===== src/rtl/mu0_run_ctrl.sv =====
// mu0_run_ctrl: sequences the MU0 core for debug. It owns the core's reset and
// clock enable, serves run/step/stop/restart requests, stops on an instruction
// address breakpoint or on Halted, and counts executed instruction fetches.
module mu0_run_ctrl #(
  parameter int ADDR_W     = 12,
  parameter int CNT_W      = 16,
  parameter int RST_CYCLES = 4
) (
  input  logic              Clk,
  input  logic              Reset,
  input  logic              Restart_req,
  input  logic              Run_req,
  input  logic              Step_req,
  input  logic              Stop_req,
  input  logic              Bp_en,
  input  logic [ADDR_W-1:0] Bp_addr,
  input  logic [ADDR_W-1:0] Cpu_addr,
  input  logic              Cpu_fetch,
  input  logic              Cpu_halted,
  output logic              Cpu_reset,
  output logic              Cpu_en,
  output logic [2:0]        State,
  output logic              Bp_hit,
  output logic [CNT_W-1:0]  Instr_count
);

  typedef enum logic [2:0] {
    S_RESET_HOLD = 3'd0,
    S_PAUSED     = 3'd1,
    S_RUN        = 3'd2,
    S_STEP       = 3'd3,
    S_HALTED     = 3'd4
  } state_t;

  localparam int               HOLD_W    = $clog2(RST_CYCLES + 1);
  localparam logic [HOLD_W-1:0] HOLD_INIT = HOLD_W'(RST_CYCLES - 1);

  state_t            state, state_nxt;
  logic [HOLD_W-1:0] hold_cnt;
  logic              bp_skip;       // suppresses the breakpoint on the first fetch after resume
  logic              step_fetched;  // the single step's fetch has been issued
  logic              bp_cond;
  logic              bp_stop;
  logic              step_done;

  // Next state and core controls; restart overrides everything but Reset
  always_comb begin
    state_nxt = state;
    Cpu_en    = 1'b0;
    Cpu_reset = 1'b0;
    bp_stop   = 1'b0;
    bp_cond   = Bp_en & Cpu_fetch & (Cpu_addr == Bp_addr) & ~bp_skip;
    step_done = step_fetched & Cpu_fetch;
    case (state)
      S_RESET_HOLD: begin
        // enable stays high so the core's synchronous reset is registered
        Cpu_reset = 1'b1;
        Cpu_en    = 1'b1;
        if (hold_cnt == '0) state_nxt = S_PAUSED;
      end
      S_PAUSED: begin
        if (Run_req)       state_nxt = S_RUN;
        else if (Step_req) state_nxt = S_STEP;
      end
      S_RUN: begin
        Cpu_en = 1'b1;
        if (Cpu_halted)    state_nxt = S_HALTED;
        else if (Stop_req) state_nxt = S_PAUSED;
        else if (bp_cond) begin
          // freeze before the matching fetch so the PC stays on the breakpoint
          Cpu_en    = 1'b0;
          bp_stop   = 1'b1;
          state_nxt = S_PAUSED;
        end
      end
      S_STEP: begin
        Cpu_en = 1'b1;
        if (Cpu_halted) state_nxt = S_HALTED;
        else if (step_done) begin
          Cpu_en    = 1'b0;
          state_nxt = S_PAUSED;
        end
      end
      S_HALTED: ;
      default: state_nxt = S_RESET_HOLD;
    endcase
    if (Restart_req) begin
      state_nxt = S_RESET_HOLD;
      bp_stop   = 1'b0;
    end
  end

  // State register
  always_ff @(posedge Clk) begin
    if (Reset) state <= S_RESET_HOLD;
    else       state <= state_nxt;
  end

  // Reset-hold countdown, reloaded on every reset or restart cycle
  always_ff @(posedge Clk) begin
    if (Reset || Restart_req)                          hold_cnt <= HOLD_INIT;
    else if (state == S_RESET_HOLD && hold_cnt != '0)  hold_cnt <= hold_cnt - 1'b1;
  end

  // Breakpoint skip and single-step fetch tracking
  always_ff @(posedge Clk) begin
    if (Reset) begin
      bp_skip      <= 1'b0;
      step_fetched <= 1'b0;
    end else begin
      if (state == S_PAUSED && (state_nxt == S_RUN || state_nxt == S_STEP))
        bp_skip <= 1'b1;
      else if ((state == S_RUN || state == S_STEP) && Cpu_en && Cpu_fetch)
        bp_skip <= 1'b0;
      step_fetched <= (state == S_STEP) & (step_fetched | (Cpu_en & Cpu_fetch));
    end
  end

  // Breakpoint-hit flag: set when a breakpoint pauses the core, cleared on exit
  always_ff @(posedge Clk) begin
    if (Reset || Restart_req)                      Bp_hit <= 1'b0;
    else if (bp_stop)                              Bp_hit <= 1'b1;
    else if (state == S_PAUSED && state_nxt != S_PAUSED) Bp_hit <= 1'b0;
  end

  // Saturating count of executed instruction fetches
  always_ff @(posedge Clk) begin
    if (Reset || Restart_req)
      Instr_count <= '0;
    else if (Cpu_en && Cpu_fetch && !Cpu_reset && !(&Instr_count))
      Instr_count <= Instr_count + 1'b1;
  end

  assign State = state;

endmodule


===== config.mk =====
export PLATFORM = ihp-sg13g2
export DESIGN_NAME = mu0_run_ctrl
export DESIGN_NICKNAME = d
export VERILOG_FILES = /design/src/rtl/mu0_run_ctrl.sv
export SDC_FILE = /design/constraint.sdc
export NUM_CORES = 1
export LEC_CHECK = 0
export BUFFER_PORTS_ARGS = -buffer_cell sg13g2_buf_2
export CORE_MARGIN = 18
export CORE_UTILIZATION = 53
export DETAILED_ROUTE_END_ITERATION = 10
export PLACE_DENSITY = 0.82
export REMOVE_ABC_BUFFERS = 1
export SYNTH_ARGS = -nofsm -noshare
export SYNTH_HDL_FRONTEND = slang
export SYNTH_SLANG_ARGS = --single-unit

===== constraint.sdc =====
create_clock -name Clk -period 1.6 [get_ports Clk]
set_clock_uncertainty 0.15 [all_clocks]
set_input_delay 0.32 -clock Clk [delete_from_list [all_inputs] [get_ports Clk]]
set_output_delay 0.32 -clock Clk [all_outputs]
set_load 0.01 [all_outputs]

**Word level (Yosys, flattened, before mapping)**

Cells that the tools add are included.

- Bits in registers: 25
- Latch bits: 0
- RAM bits: 0
- ROM bits: 0
- Logic and storage cells: 69
- Memories: 0

- Add/sub/neg operators: 2
- Multipliers: 0
- Divide/modulo/power cells: 0
- Order comparisons: 0
- Equality and inequality tests: 8
- Shift operators: 0
- Muxes and demuxes: 26
- Bitwise logic cells: 8
- Reductions and logical operators: 19

Operators by type and width:

| operator | count |
|---|---|
| 3-bit 2-to-1 mux | 9 |
| 16-bit by 1-bit adder with 16-bit output, second input constant | 1 |
| 16-bit AND reduction | 1 |
| 1-bit 2-to-1 mux | 15 |
| 3-bit case mux with 5 select lines | 1 |
| 12-bit == test | 1 |
| 3-bit by 2-bit == test with 1-bit output, second input constant | 4 |
| 1-bit logical AND | 8 |
| 1-bit bitwise AND | 6 |
| 3-bit logical NOT | 2 |
| 2-bit nonzero test | 2 |
| 3-bit by 1-bit == test with 1-bit output, second input constant | 1 |
| 3-bit == test, second input constant | 1 |
| 1-bit logical OR | 3 |
| 3-bit by 1-bit != test with 1-bit output, second input constant | 1 |
| 1-bit case mux with 3 select lines | 1 |
| 3-bit nonzero test | 1 |
| 3-bit by 1-bit subtractor with 3-bit output, second input constant | 1 |
| 1-bit logical NOT | 2 |
| 1-bit NOT | 1 |
| 1-bit OR | 1 |

**Depth between registers and ports, before layout**

Gate-level depths: netlist of run 1.

- Word-level depth: 12
- Gate-level depth with buffers: 8

**Least setup slack after synthesis of run 1**

OpenSTA, ideal clock, no wires.

- Kind: input port to flip-flop
- From: in Cpu_addr[8]
- To: reg Instr_count[7]
- Setup time: 0.126 ns
- Arrival time: 1.187 ns
- Data required time: 1.324 ns
- Path slack: 0.137 ns
- Stages: 8
- Path buffers: 2
- Cells stage by stage: xor2_1 -> nor4_2 -> and4_1 -> a21o_2 -> buf_8 -> buf_16 -> o21ai_1 -> a21oi_2

- Word-level cells in the longest chain between the ends: 10

RTL lines:

| what | line | source |
|---|---|---|
| from (decl) | 17 | `input logic [ADDR_W-1:0] Cpu_addr,` |
| 12-bit == test | 52 | `bp_cond = Bp_en & Cpu_fetch & (Cpu_addr == Bp_addr) & ~bp_skip;` |
| 1-bit bitwise AND (2 in a row) | 52 |  |
| 1-bit 2-to-1 mux | 69 | `else if (bp_cond) begin` |
| 1-bit 2-to-1 mux | 68 | `else if (Stop_req) state_nxt = S_PAUSED;` |
| 1-bit 2-to-1 mux | 67 | `if (Cpu_halted) state_nxt = S_HALTED;` |
| 1-bit case mux with 3 select lines | 54 | `case (state)` |
| 1-bit logical AND (3 in a row) | 130 | `else if (Cpu_en && Cpu_fetch && !Cpu_reset && !(&Instr_count))` |
| to (signal assigned) | 131 | `Instr_count <= Instr_count + 1'b1;` |
| to (decl) | 24 | `output logic [CNT_W-1:0] Instr_count` |

No other way between the ends.
A chain may end at the register's enable or synchronous reset.

**Worst setup path in the final report of run 1**

- From: in Cpu_addr[8]
- To: out Cpu_en

- Word-level cells in the longest chain between the ends: 7

RTL lines:

| what | line | source |
|---|---|---|
| 12-bit == test | 52 |  |
| 1-bit bitwise AND (2 in a row) | 52 |  |
| 1-bit 2-to-1 mux | 69 |  |
| 1-bit 2-to-1 mux | 68 |  |
| 1-bit 2-to-1 mux | 67 |  |
| 1-bit case mux with 3 select lines | 54 |  |
| to (decl) | 21 | `output logic Cpu_en,` |

No other way between the ends.

==> key figures, run 1 <==
Status
  – Outcome: finished clean

Setup path
  – CP Data Required Time: 1.13 ns
  – Crit-path cells: buf_2 -> xor2_1 -> nor4_2 -> nand4_1 -> a21o_1 -> buf_2
  – Crit path top cell by count: buf_2
  – Critical path peak fanout: 3
  – CP Class: in2out
  – CP endpoint kind: primary output
  – Worst path bufs/invs: 2
  – Critical path data arrival time: 1.09 ns
  – Startpoint types: input pin
  – CP max stage delay: 0.19 ns
  – Delay-heaviest family, CP: simple AND/OR/NAND/NOR gates
  – CP max stage cell: nor4_2

Global route
  – First-pass GRT wire length: 9790 µm
  – Vias in the first global route: 1657
  – Initial antenna violation count: 0
  – Tot GR Track Use: 7.04%
  – Largest net degree at the start of global routing: 9
  – GRT overflow: 0

Detailed routing
  – Post-route ant nets: 0
  – Starting DRT DRC Count: 69
  – Via Count: 1590
  – DR pass1 iterations: 4
  – DR WL/cell: 21.4 µm
  – Final WL: 6210 µm
  – Post-route DRC: 0
  – Via density: 5.48

STA
  – Slew Viols, Final: 0
  – Fin. Hold Viols: 0
  – Setup TNS: 0 ns
  – RSZ-0062 raised after global routing: yes
  – Fin crit period: 1.56 ns
  – Tcrit/Tclk final: 97.4%
  – Max Clk Rate: 0.642 GHz
  – Final setup vio count: 0
  – Max-fanout violation count: 0
  – Max_slew headroom: 91.0%
  – Minimum hold slack: 0.120 ns
  – Worst-Margin Slew: 0.227 ns

Clocking
  – Clock sink count: 25
  – Clk slew on worst S/H paths: 0.05 ns
  – Total CTS buffers: 5
  – Clk root buf: buf_4
  – Worst-Skew Late Latency: 0.20 ns
  – H-tree depth: 2
  – Maximum clock path buffer count: 2
  – TritonCTS clock tree: built
  – Hold_buf cts: 0

Pwr
  – Pwr Density: 311 mW/mm²
  – Max IR drop VDD: 2.25 mV
  – Leak pwr: 0.113 µW

Final layout
  – Post-layout util: 71.5%
  – Most frequent cells in the layout: buf_2 (55), dfrbpq_1 (25), tiehi (25)
  – Layout Area Growth over Synthesis: 28.7%
  – Commonest non-fill, non-tap cell in the layout: buf_2
  – Layout cell share with drive strength beyond 1: 28.6%
  – Fin cells: 290
  – Layout Nets: 322
  – Number of antenna diodes: 0

Floorplan
  – Die Ht: 111 µm
  – I/O pins: 55
  – Starting Density: 55.6%
  – Well Taps: 0
  – Core Area: 0.00534 mm²
  – Die area: 0.0123 mm²
  – Die width: 111 µm
  – Rows: 19

Synth
  – Mean post-synth cell area: 16.0 µm²
  – Ranking of synthesized cells by area: dfrbpq_1 (41%), o21ai_1 (6.4%), xor2_1 (5.9%)
  – Yosys top cell area share: 41.3%
  – Mapped Area: 0.00297 mm²
  – Area leader, netlist: dfrbpq_1
  – Yosys warnings: 1
  – Cells after Synth: 185
  – Seq/Total Area, Yosys: 41.3%
  – Synth unique cells: 35
  – Synth Register Bits: 25

Placed design
  – Placed Instances: 274
  – Post-DP HPWL: 4990 µm
  – GPL Wtd Cong: 0.507
  – IO Port Bufs: 54

Job
  – Max_cap viols: 0

Worst hold path
  – Hold WC Path Type: in2reg
[stage by stage]
step                total power (µW)  area [µm²]  worst slack (ns)
global route                    1230        3820           -0.0604
finish                          1190        3820            0.0418
CTS                             1190        3770            0.0295
detailed placement               932        3670           -0.0274
global placement                 930        3670           -0.0349
floorplan                        891        3040            0.0570
[repair_timing]
action                     CTS  global route
setup endpoints to repair    1             1
resized for setup            0             0
pin swaps                    1             2
setup buffers                1             7
[area by class of cell]
type,count,area [µm²]
clock buffer,5,72.6
clock inverter,3,16.3
fill,264,1520
inverter,10,54.4
multi-input combinational,143,1580
sequential,25,1220
tie,25,181
timing repair buffer,79,689
[registers in the layout, indices dropped and copies added (netlist names)]
name and cells:
Bp_hit 1, bp_skip 1, State 3, step_fetched 1
hold_cnt 3, Instr_count 16
[power breakdown]
group	internal, µW	switching [µW]	total [µW]
combinational	40.4	43.3	83.7
sequential	839	1.72	841
clock	121	144	265
[layer usage]
| metal | share of wire, % | routed length [µm] | track usage [%] | up-vias |
|---|---|---|---|---|
| Metal1 | - | - | - | 872 |
| Metal2 | 51 | 3190 | 17.7 | 693 |
| Metal3 | 46 | 2890 | 11.3 | 25 |
| Metal4 | 2.1 | 133 | 0 | 0 |
| Metal5 | 0 | 0 | 0 | - |
[synth_stat cells]
master,n
nand3_1,10
or4_1,1
and4_1,7
nand3b_1,5
a21o_1,2
a21oi_1,14
buf_2,2
xnor2_1,1
or3_1,3
tiehi,1
or2_1,2
nor3_2,1
buf_16,1
and3_1,2
a22oi_1,1
dfrbpq_1,25
xor2_1,12
nor2_2,1
a21o_2,1
nor4_1,1
mux2_1,1
nor3_1,5
buf_1,2
and2_1,4
nand2_1,11
inv_1,10
nor2_1,11
a221oi_1,1
buf_8,1
a21oi_2,9
nand2b_1,2
nand4_1,4
nor4_2,3
or3_2,7
o21ai_1,21
[worst reg2reg max path, stage by stage (launching register included)]
cell,delay (ns)
dfrbpq_1,0.18
nand3b_1,0.14
buf_1,0.09
buf_1,0.06
buf_1,0.07
buf_1,0.07
buf_1,0.07
nor2_1,0.06
nand4_1,0.17
a22oi_1,0.14
nand3_1,0.10
o21ai_1,0.09
[logic make-up after synthesis]
kind of cell	share of synthesized area, %
buffers and inverters	5.26
multiplexers	0.611
AO/OA/AOI/OAI	17.3
flip-flops	41.3
other	0.245
XOR/XNOR	6.36
AND/OR/NAND/NOR	29.0
[final timing paths]
check,from,to,slack (ns),cells after the start
worst max-delay path,Cpu_addr[8],Cpu_en,0.04,6
worst min-delay path,Reset,step_fetched$_SDFF_PP0_,0.12,2
worst min register to register,bp_skip$_SDFFE_PP0P_,bp_skip$_SDFFE_PP0P_,0.15,2
worst max register to register,bp_skip$_SDFFE_PP0P_,Bp_hit$_SDFFE_PP0P_,0.07,11
(Power assumes the default switching activity.)
==> run 2: changes to the inputs <==
- SETUP_SLACK_MARGIN: not set -> 0.05
==> key figures, run 2 (synthesis gave the netlist of run 1 again) <==
Detailed routing
  – Post-route ant nets: 0 (unchanged)
  – Via Count: 1590 (unchanged)
  – Post-route DRC: 0 (unchanged)
  – Starting DRT DRC Count: 68 (-1.4%)
  – DR pass1 iterations: 4 (unchanged)
  – Via density: 5.48 (unchanged)
  – Final WL: 6200 µm (-0.24%)
  – DR WL/cell: 21.4 µm (-0.24%)

Clocking
  – Total CTS buffers: 5 (unchanged)
  – TritonCTS clock tree: built
  – Clock sink count: 25 (unchanged)
  – Clk root buf: buf_4
  – Maximum clock path buffer count: 2 (unchanged)
  – H-tree depth: 2 (unchanged)
  – Hold_buf cts: 0 (unchanged)
  – Worst-Skew Late Latency: 0.20 ns (about the same)
  – Clk slew on worst S/H paths: 0.05 ns (about the same)

STA
  – Max_slew headroom: 90.5% (-0.44 points)
  – Fin crit period: 1.56 ns (+0.000754 ns)
  – Worst-Margin Slew: 0.238 ns (+0.0110 ns)
  – Fin. Hold Viols: 0 (unchanged)
  – Minimum hold slack: 0.121 ns (+0.00163 ns)
  – Final setup vio count: 0 (unchanged)
  – Setup TNS: 0 ns (unchanged)
  – Tcrit/Tclk final: 97.4% (about the same)
  – RSZ-0062 raised after global routing: yes
  – Slew Viols, Final: 0 (unchanged)
  – Max-fanout violation count: 0 (unchanged)
  – Max Clk Rate: 0.641 GHz (about the same)

Floorplan
  – Core Area: 0.00534 mm² (unchanged)
  – Rows: 19 (unchanged)
  – Die Ht: 111 µm (unchanged)
  – Starting Density: 55.6% (unchanged)
  – I/O pins: 55 (unchanged)
  – Well Taps: 0 (unchanged)
  – Die area: 0.0123 mm² (unchanged)
  – Die width: 111 µm (unchanged)

Worst hold path
  – Hold Crit Depth: 2 (unchanged)
  – Worst Hold Launch: Reset
  – Hold WC Path Type: in2reg

Final layout
  – Number of antenna diodes: 0 (unchanged)
  – Commonest non-fill, non-tap cell in the layout: buf_2
  – Max reg flops: 16 (unchanged)
  – Largest register by flop count: Instr_count
  – Layout Area Growth over Synthesis: 29.0%
  – Register area: 0.00122 mm² (unchanged)
  – Layout cell share with drive strength beyond 1: 30.0% (+1.4 points)
  – Filler cell count in the final layout: 263 (-0.38%)
  – Layout Nets: 322 (unchanged)
  – Multi-input gate area: 0.00159 mm² (+0.46%)
  – Fin cells: 290 (unchanged)
  – Most frequent cells in the layout: buf_2 (57), dfrbpq_1 (25), tiehi (25)

Global route
  – First-pass GRT wire length: 9970 µm (+1.8%)
  – Initial antenna violation count: 0 (unchanged)
  – Tot GR Track Use: 7.15% (+0.11 points)
  – GRT overflow: 0 (unchanged)
  – Vias in the first global route: 1689 (+1.9%)
  – Largest net degree at the start of global routing: 9 (unchanged)

Pwr
  – Pwr Density: 310 mW/mm² (-0.45%)
  – Max IR drop VDD: 5.83 mV (+160%)
  – Total power: 1190 µW (-0.16%)
  – Leak pwr: 0.113 µW (-0.40%)

Setup path
  – CP Data Required Time: 1.13 ns (about the same)
  – Worst R2R Path Depth: 9 (-2)
  – R2R setup slack: 0.11 ns (+0.04 ns)
  – Critical Path Source: Cpu_addr[8]
  – R2r startpoint: bp_skip$_SDFFE_PP0P_
  – CP endpoint kind: primary output
  – Critical path data arrival time: 1.09 ns (about the same)
  – CP Class: in2out
  – Startpoint types: input pin
  – Critical path peak fanout: 2 (-1)

Placed design
  – GPL Wtd Cong: 0.507 (unchanged)
  – Post-DP HPWL: 4990 µm (unchanged)
  – IO Port Bufs: 54 (unchanged)
  – Placed Instances: 274 (unchanged)

Job
  – Max_cap viols: 0 (unchanged)

Status
  – Outcome: finished clean
## run 2: cell count changes in the layout (fill, tap and decap cells not counted)
cell,delta
buf_1,-2
nand2_2,+2
nand2_1,-2
buf_2,+2
## run 2: where the power goes
| group | switching [µW] | internal, µW |
|---|---|---|
| clock network | 142 | 121 |
| logic | 43.2 | 40.0 |
| registers | 1.68 | 839 |
## run 2: per-layer routing
layer | routed length [µm] | track usage, % | part of all wire [%] | up-vias
Metal3 | 2910 | 11.4 | 47 | 14
Metal5 | 0 | 0 | 0 | -
Metal4 | 48 | 0 | 0.77 | 0
Metal2 | 3230 | 18.0 | 52 | 706
Metal1 | - | - | - | 870
## run 2: final cells by class
cell class | instances | share of cell area [%]
Timing Repair Buffer | 79 | 18.1
Sequential cell | 25 | 32.0
Inverter | 10 | 1.42
Clock inverter | 3 | 0.426
Clock buffer | 5 | 1.89
Tie cell | 25 | 4.74
Multi-Input combinational cell | 143 | 41.4
## run 2: through the flow
stage / util [%] / setup slack [ns] / area (µm²)
final: 71.7 / 0.0411 / 3830
after global routing: 71.7 / -0.0282 / 3830
after CTS: 71.1 / 0.0565 / 3800
after detailed placement: 68.7 / -0.0274 / 3670
after global placement: 68.7 / -0.0349 / 3670
after floorplan: - / 0.0570 / 3040
## run 2: repair_timing
action                                  4_1_cts  5_1_grt
setup buffers                                 5        4
endpoints found under the setup margin        1       15
resized for setup                             0        4
pin swaps                                     4        5
## run 2: final timing paths
path	endpoint
hold reg to reg	hold_cnt[2]$_SDFFE_PP0P_
setup reg to reg	Instr_count[12]$_SDFFE_PP0P_
setup / recovery	Cpu_en
hold / removal	step_fetched$_SDFF_PP0_
## run 2: critical path, stage by stage
cell,delay [ns]
buf_2,0.06
xor2_1,0.11
nor4_2,0.18
nand4_1,0.18
a21o_1,0.15
buf_2,0.09
==> run 3: changes to the inputs <==
- ABC_AREA: not set -> 1
- CORE_UTILIZATION: 53 -> 52
- PLACE_DENSITY: 0.82 -> 0.81
==> key figures, run 3 <==
Placed design
  – Dpl cell area: 0.00375 mm² (+2.0%)
  – GPL Wtd Cong: 0.480 (-5.4%)
  – Post-DP HPWL: 4690 µm (-6.2%)
  – IO Port Bufs: 54 (unchanged)

Setup path
  – Critical path data arrival time: 1.67 ns (+0.58 ns)
  – Worst R2R End: Instr_count[6]$_SDFFE_PP0P_
  – CP Class: reg2reg
  – CP Data Required Time: 1.53 ns (+0.40 ns)
  – Critical path peak fanout: 6 (+4)
  – CP endpoint kind: flop
  – R2R setup slack: -0.15 ns (-0.26 ns)
  – R2r startpoint: Instr_count[0]$_SDFFE_PP0P_
  – Startpoint types: flop
  – Worst R2R Path Depth: 12 (+3)

Clocking
  – Clock sink count: 25 (unchanged)
  – Clk slew on worst S/H paths: 0.05 ns (about the same)
  – Clk root buf: buf_4
  – TritonCTS clock tree: built
  – Total CTS buffers: 5 (unchanged)
  – Maximum clock path buffer count: 2 (unchanged)
  – Worst-Skew Late Latency: 0.20 ns (about the same)
  – H-tree depth: 2 (unchanged)

Final layout
  – Max reg flops: 16 (unchanged)
  – Largest register by flop count: Instr_count
  – Register area: 0.00123 mm² (+0.74%)
  – Commonest non-fill, non-tap cell in the layout: buf_2
  – Number of antenna diodes: 0 (unchanged)
  – Filler cell count in the final layout: 236 (-10%)
  – Layout Nets: 378 (+17%)
  – Layout cell share with drive strength beyond 1: 30.1% (+0.058 points)
  – Multi-input gate area: 0.00153 mm² (-3.7%)
  – Most frequent cells in the layout: buf_2 (58), buf_1 (39), inv_1 (29)
  – Fin area: 0.00408 mm² (+6.6%)
  – Layout Area Growth over Synthesis: 40.9%

Detailed routing
  – Final WL: 6220 µm (+0.36%)
  – Post-route ant nets: 0 (unchanged)
  – Via density: 4.93 (-10%)
  – Starting DRT DRC Count: 77 (+13%)
  – Via Count: 1706 (+7.3%)
  – DR pass1 iterations: 4 (unchanged)
  – DR WL/cell: 18.0 µm (-16%)
  – Post-route DRC: 0 (unchanged)

Global route
  – Initial antenna violation count: 0 (unchanged)
  – GRT overflow: 0 (unchanged)
  – Vias in the first global route: 1745 (+3.3%)
  – Tot GR Track Use: 7.12% (-0.025 points)
  – Largest net degree at the start of global routing: 9 (unchanged)
  – First-pass GRT wire length: 9850 µm (-1.2%)

Synth
  – Yosys top cell area share: 42.2% (+0.98 points)
  – Mean post-synth cell area: 13.4 µm² (-17%)
  – Mapped Area: 0.00290 mm² (-2.3%)
  – Cells after Synth: 217 (+17%)
  – Top cells by count, synth: nand2_1 (34), nor2_1 (32), inv_1 (27)
  – Ranking of synthesized cells by area: dfrbpq_1 (42%), nand2_1 (8.5%), nor2_1 (8.0%)
  – Seq/Total Area, Yosys: 42.2% (+0.98 points)
  – Top-count cell post-synth: nand2_1
  – Synth unique cells: 27 (-23%)
  – Top FF cell, synth: dfrbpq_1
  – Area leader, netlist: dfrbpq_1
  – Yosys warnings: 1 (unchanged)
  – Synth Register Bits: 25 (unchanged)

STA
  – Slew Viols, Final: 0 (unchanged)
  – Worst-Margin Slew: 0.206 ns (-0.0316 ns)
  – Fin crit period: 1.75 ns (+0.188 ns)
  – Minimum hold slack: 0.121 ns (+0.000121 ns)
  – Max Clk Rate: 0.573 GHz (-11%)
  – Fin. Hold Viols: 0 (unchanged)
  – Max-fanout violation count: 0 (unchanged)
  – Setup TNS: -1.75 ns (-1.75 ns)
  – Setup ws final: -0.147 ns (-0.188 ns)
  – Tcrit/Tclk final: 109% (+12 points)
  – Max_slew headroom: 91.8% (+1.3 points)
  – RSZ-0062 raised after global routing: yes
  – Final setup vio count: 16 (+16)

Pwr
  – Max IR drop VDD: 1.89 mV (-68%)
  – Pint: 1000 µW (about the same)
  – Pwr Density: 289 mW/mm² (-6.9%)
  – Comb pwr share: 6.8% (-0.2 points)
  – Net Switching: 178 µW (-4.9%)
  – Leak pwr: 0.104 µW (-8.0%)
  – Clock share of power: 21.9% (-0.3 points)
  – Switching share of power: 15.1% (-0.66 points)
  – Flop pwr share: 71.3% (+0.5 points)

Floorplan
  – Starting Density: 54.3% (-1.3 points)
  – Die Ht: 111 µm (-0.15%)
  – Die width: 111 µm (-0.15%)
  – Core Area: 0.00534 mm² (unchanged)
  – Rows: 19 (unchanged)
  – I/O pins: 55 (unchanged)
  – Die area: 0.0122 mm² (-0.30%)
  – Well Taps: 0 (unchanged)

Job
  – Max_cap viols: 0 (unchanged)

Worst hold path
  – Hold WC Path Type: in2reg
  – Hold Path Sink: State[0]$_SDFF_PP0_
  – Worst Hold Launch: Reset
  – Hold Crit Depth: 2 (unchanged)

Status
  – Outcome: finished, violations left
  – Failing checks: setup timing
==> run 3: cell types whose count changed after synthesis, moves of 4 or more <==
| cell | delta |
|---|---|
| or3_2 | -7 |
| nand3b_1 | -4 |
| a21oi_2 | -7 |
| inv_1 | +17 |
| nor2_1 | +21 |
| o21ai_1 | -11 |
| xor2_1 | -8 |
| nor2b_1 | +5 |
| nand2b_1 | +6 |
| nand3_1 | +8 |
| nand2_1 | +23 |
| and4_1 | -7 |
| xnor2_1 | +6 |
| a21oi_1 | +4 |
==> run 3: through the flow <==
| stage | cells | total power, µW | utilization [%] | setup WS (ns) |
|---|---|---|---|---|
| after floorplan | 237 | 889 | - | -0.339 |
| after detailed placement | 324 | 928 | 70.1 | -0.113 |
| final | 346 | 1180 | 76.4 | -0.147 |
| after global routing | 346 | 1230 | 76.4 | -0.278 |
| after global placement | 324 | 926 | 70.1 | -0.0550 |
| after CTS | 340 | 1190 | 74.0 | -0.0312 |
==> run 3: worst max-delay path by stage <==
stage / start / endpoint / slack, ns / cells after the start
4_1_cts: Instr_count[1]$_SDFFE_PP0P_ / Instr_count[6]$_SDFFE_PP0P_ / -0.03 / 12
3_5_place_dp: Bp_addr[3] / Instr_count[1]$_SDFFE_PP0P_ / -0.11 / 16
2_1_floorplan: Instr_count[1]$_SDFFE_PP0P_ / Instr_count[2]$_SDFFE_PP0P_ / -0.34 / 11
5_1_grt: Instr_count[0]$_SDFFE_PP0P_ / Instr_count[3]$_SDFFE_PP0P_ / -0.28 / 12
6_report: Instr_count[0]$_SDFFE_PP0P_ / Instr_count[6]$_SDFFE_PP0P_ / -0.15 / 12
3_3_place_gp: Bp_addr[3] / Instr_count[1]$_SDFFE_PP0P_ / -0.06 / 16
==> run 3: cell type report <==
cell class | count | share of cell area, %
multi-input combinational | 159 | 37.5
timing repair buffer | 101 | 21.9
sequential | 25 | 30.2
tie | 25 | 4.44
inverter | 28 | 3.82
clock inverter | 3 | 0.400
clock buffer | 5 | 1.78
==> run 3: worst max-delay path: stages, from the launching register on <==
cell	delay [ns]
dfrbpq_2	0.19
nand2_2	0.06
nor3_2	0.12
nand4_1	0.18
nor3_2	0.16
nand3_1	0.14
nor3_2	0.12
nand3_1	0.12
buf_4	0.12
buf_8	0.08
nand3_1	0.06
nand2_1	0.07
nor2_2	0.05
==> run 3: per-layer routing <==
metal / global-route usage, % / up-vias / wire length (µm)
Metal5: 0 / - / 0
Metal1: - / 955 / -
Metal3: 10.3 / 34 / 2330
Metal4: 0 / 0 / 152
Metal2: 19.4 / 717 / 3730
==> run 3: cell families (layout without fill, tap and decap cells) <==
family / count (synthesis) / in the layout / share of synthesized area, %
simple gates: 116 / 116 / 33.4
compound gates: 32 / 32 / 10.6
buf+inv: 32 / 137 / 7.95
flops: 25 / 25 / 42.2
xor+xnor: 11 / 11 / 5.51
other cells: 1 / 25 / 0.250
==> run 3: repair_timing <==
item	4_1_cts	5_1_grt
gates resized for setup	15	18
setup buffers	9	8
pin swaps	4	17
hold buffers	0	0
setup endpoints to repair	17	18
==> run 3: power groups by stage <==
stage	Combinational, µW	Clock [µW]	Sequential, µW
finish	80.2	258	841
global route	89.7	299	839
CTS	77.2	270	840
detailed placement	75.8	0	852
global placement	74.6	0	852
floorplan	37.1	0	852
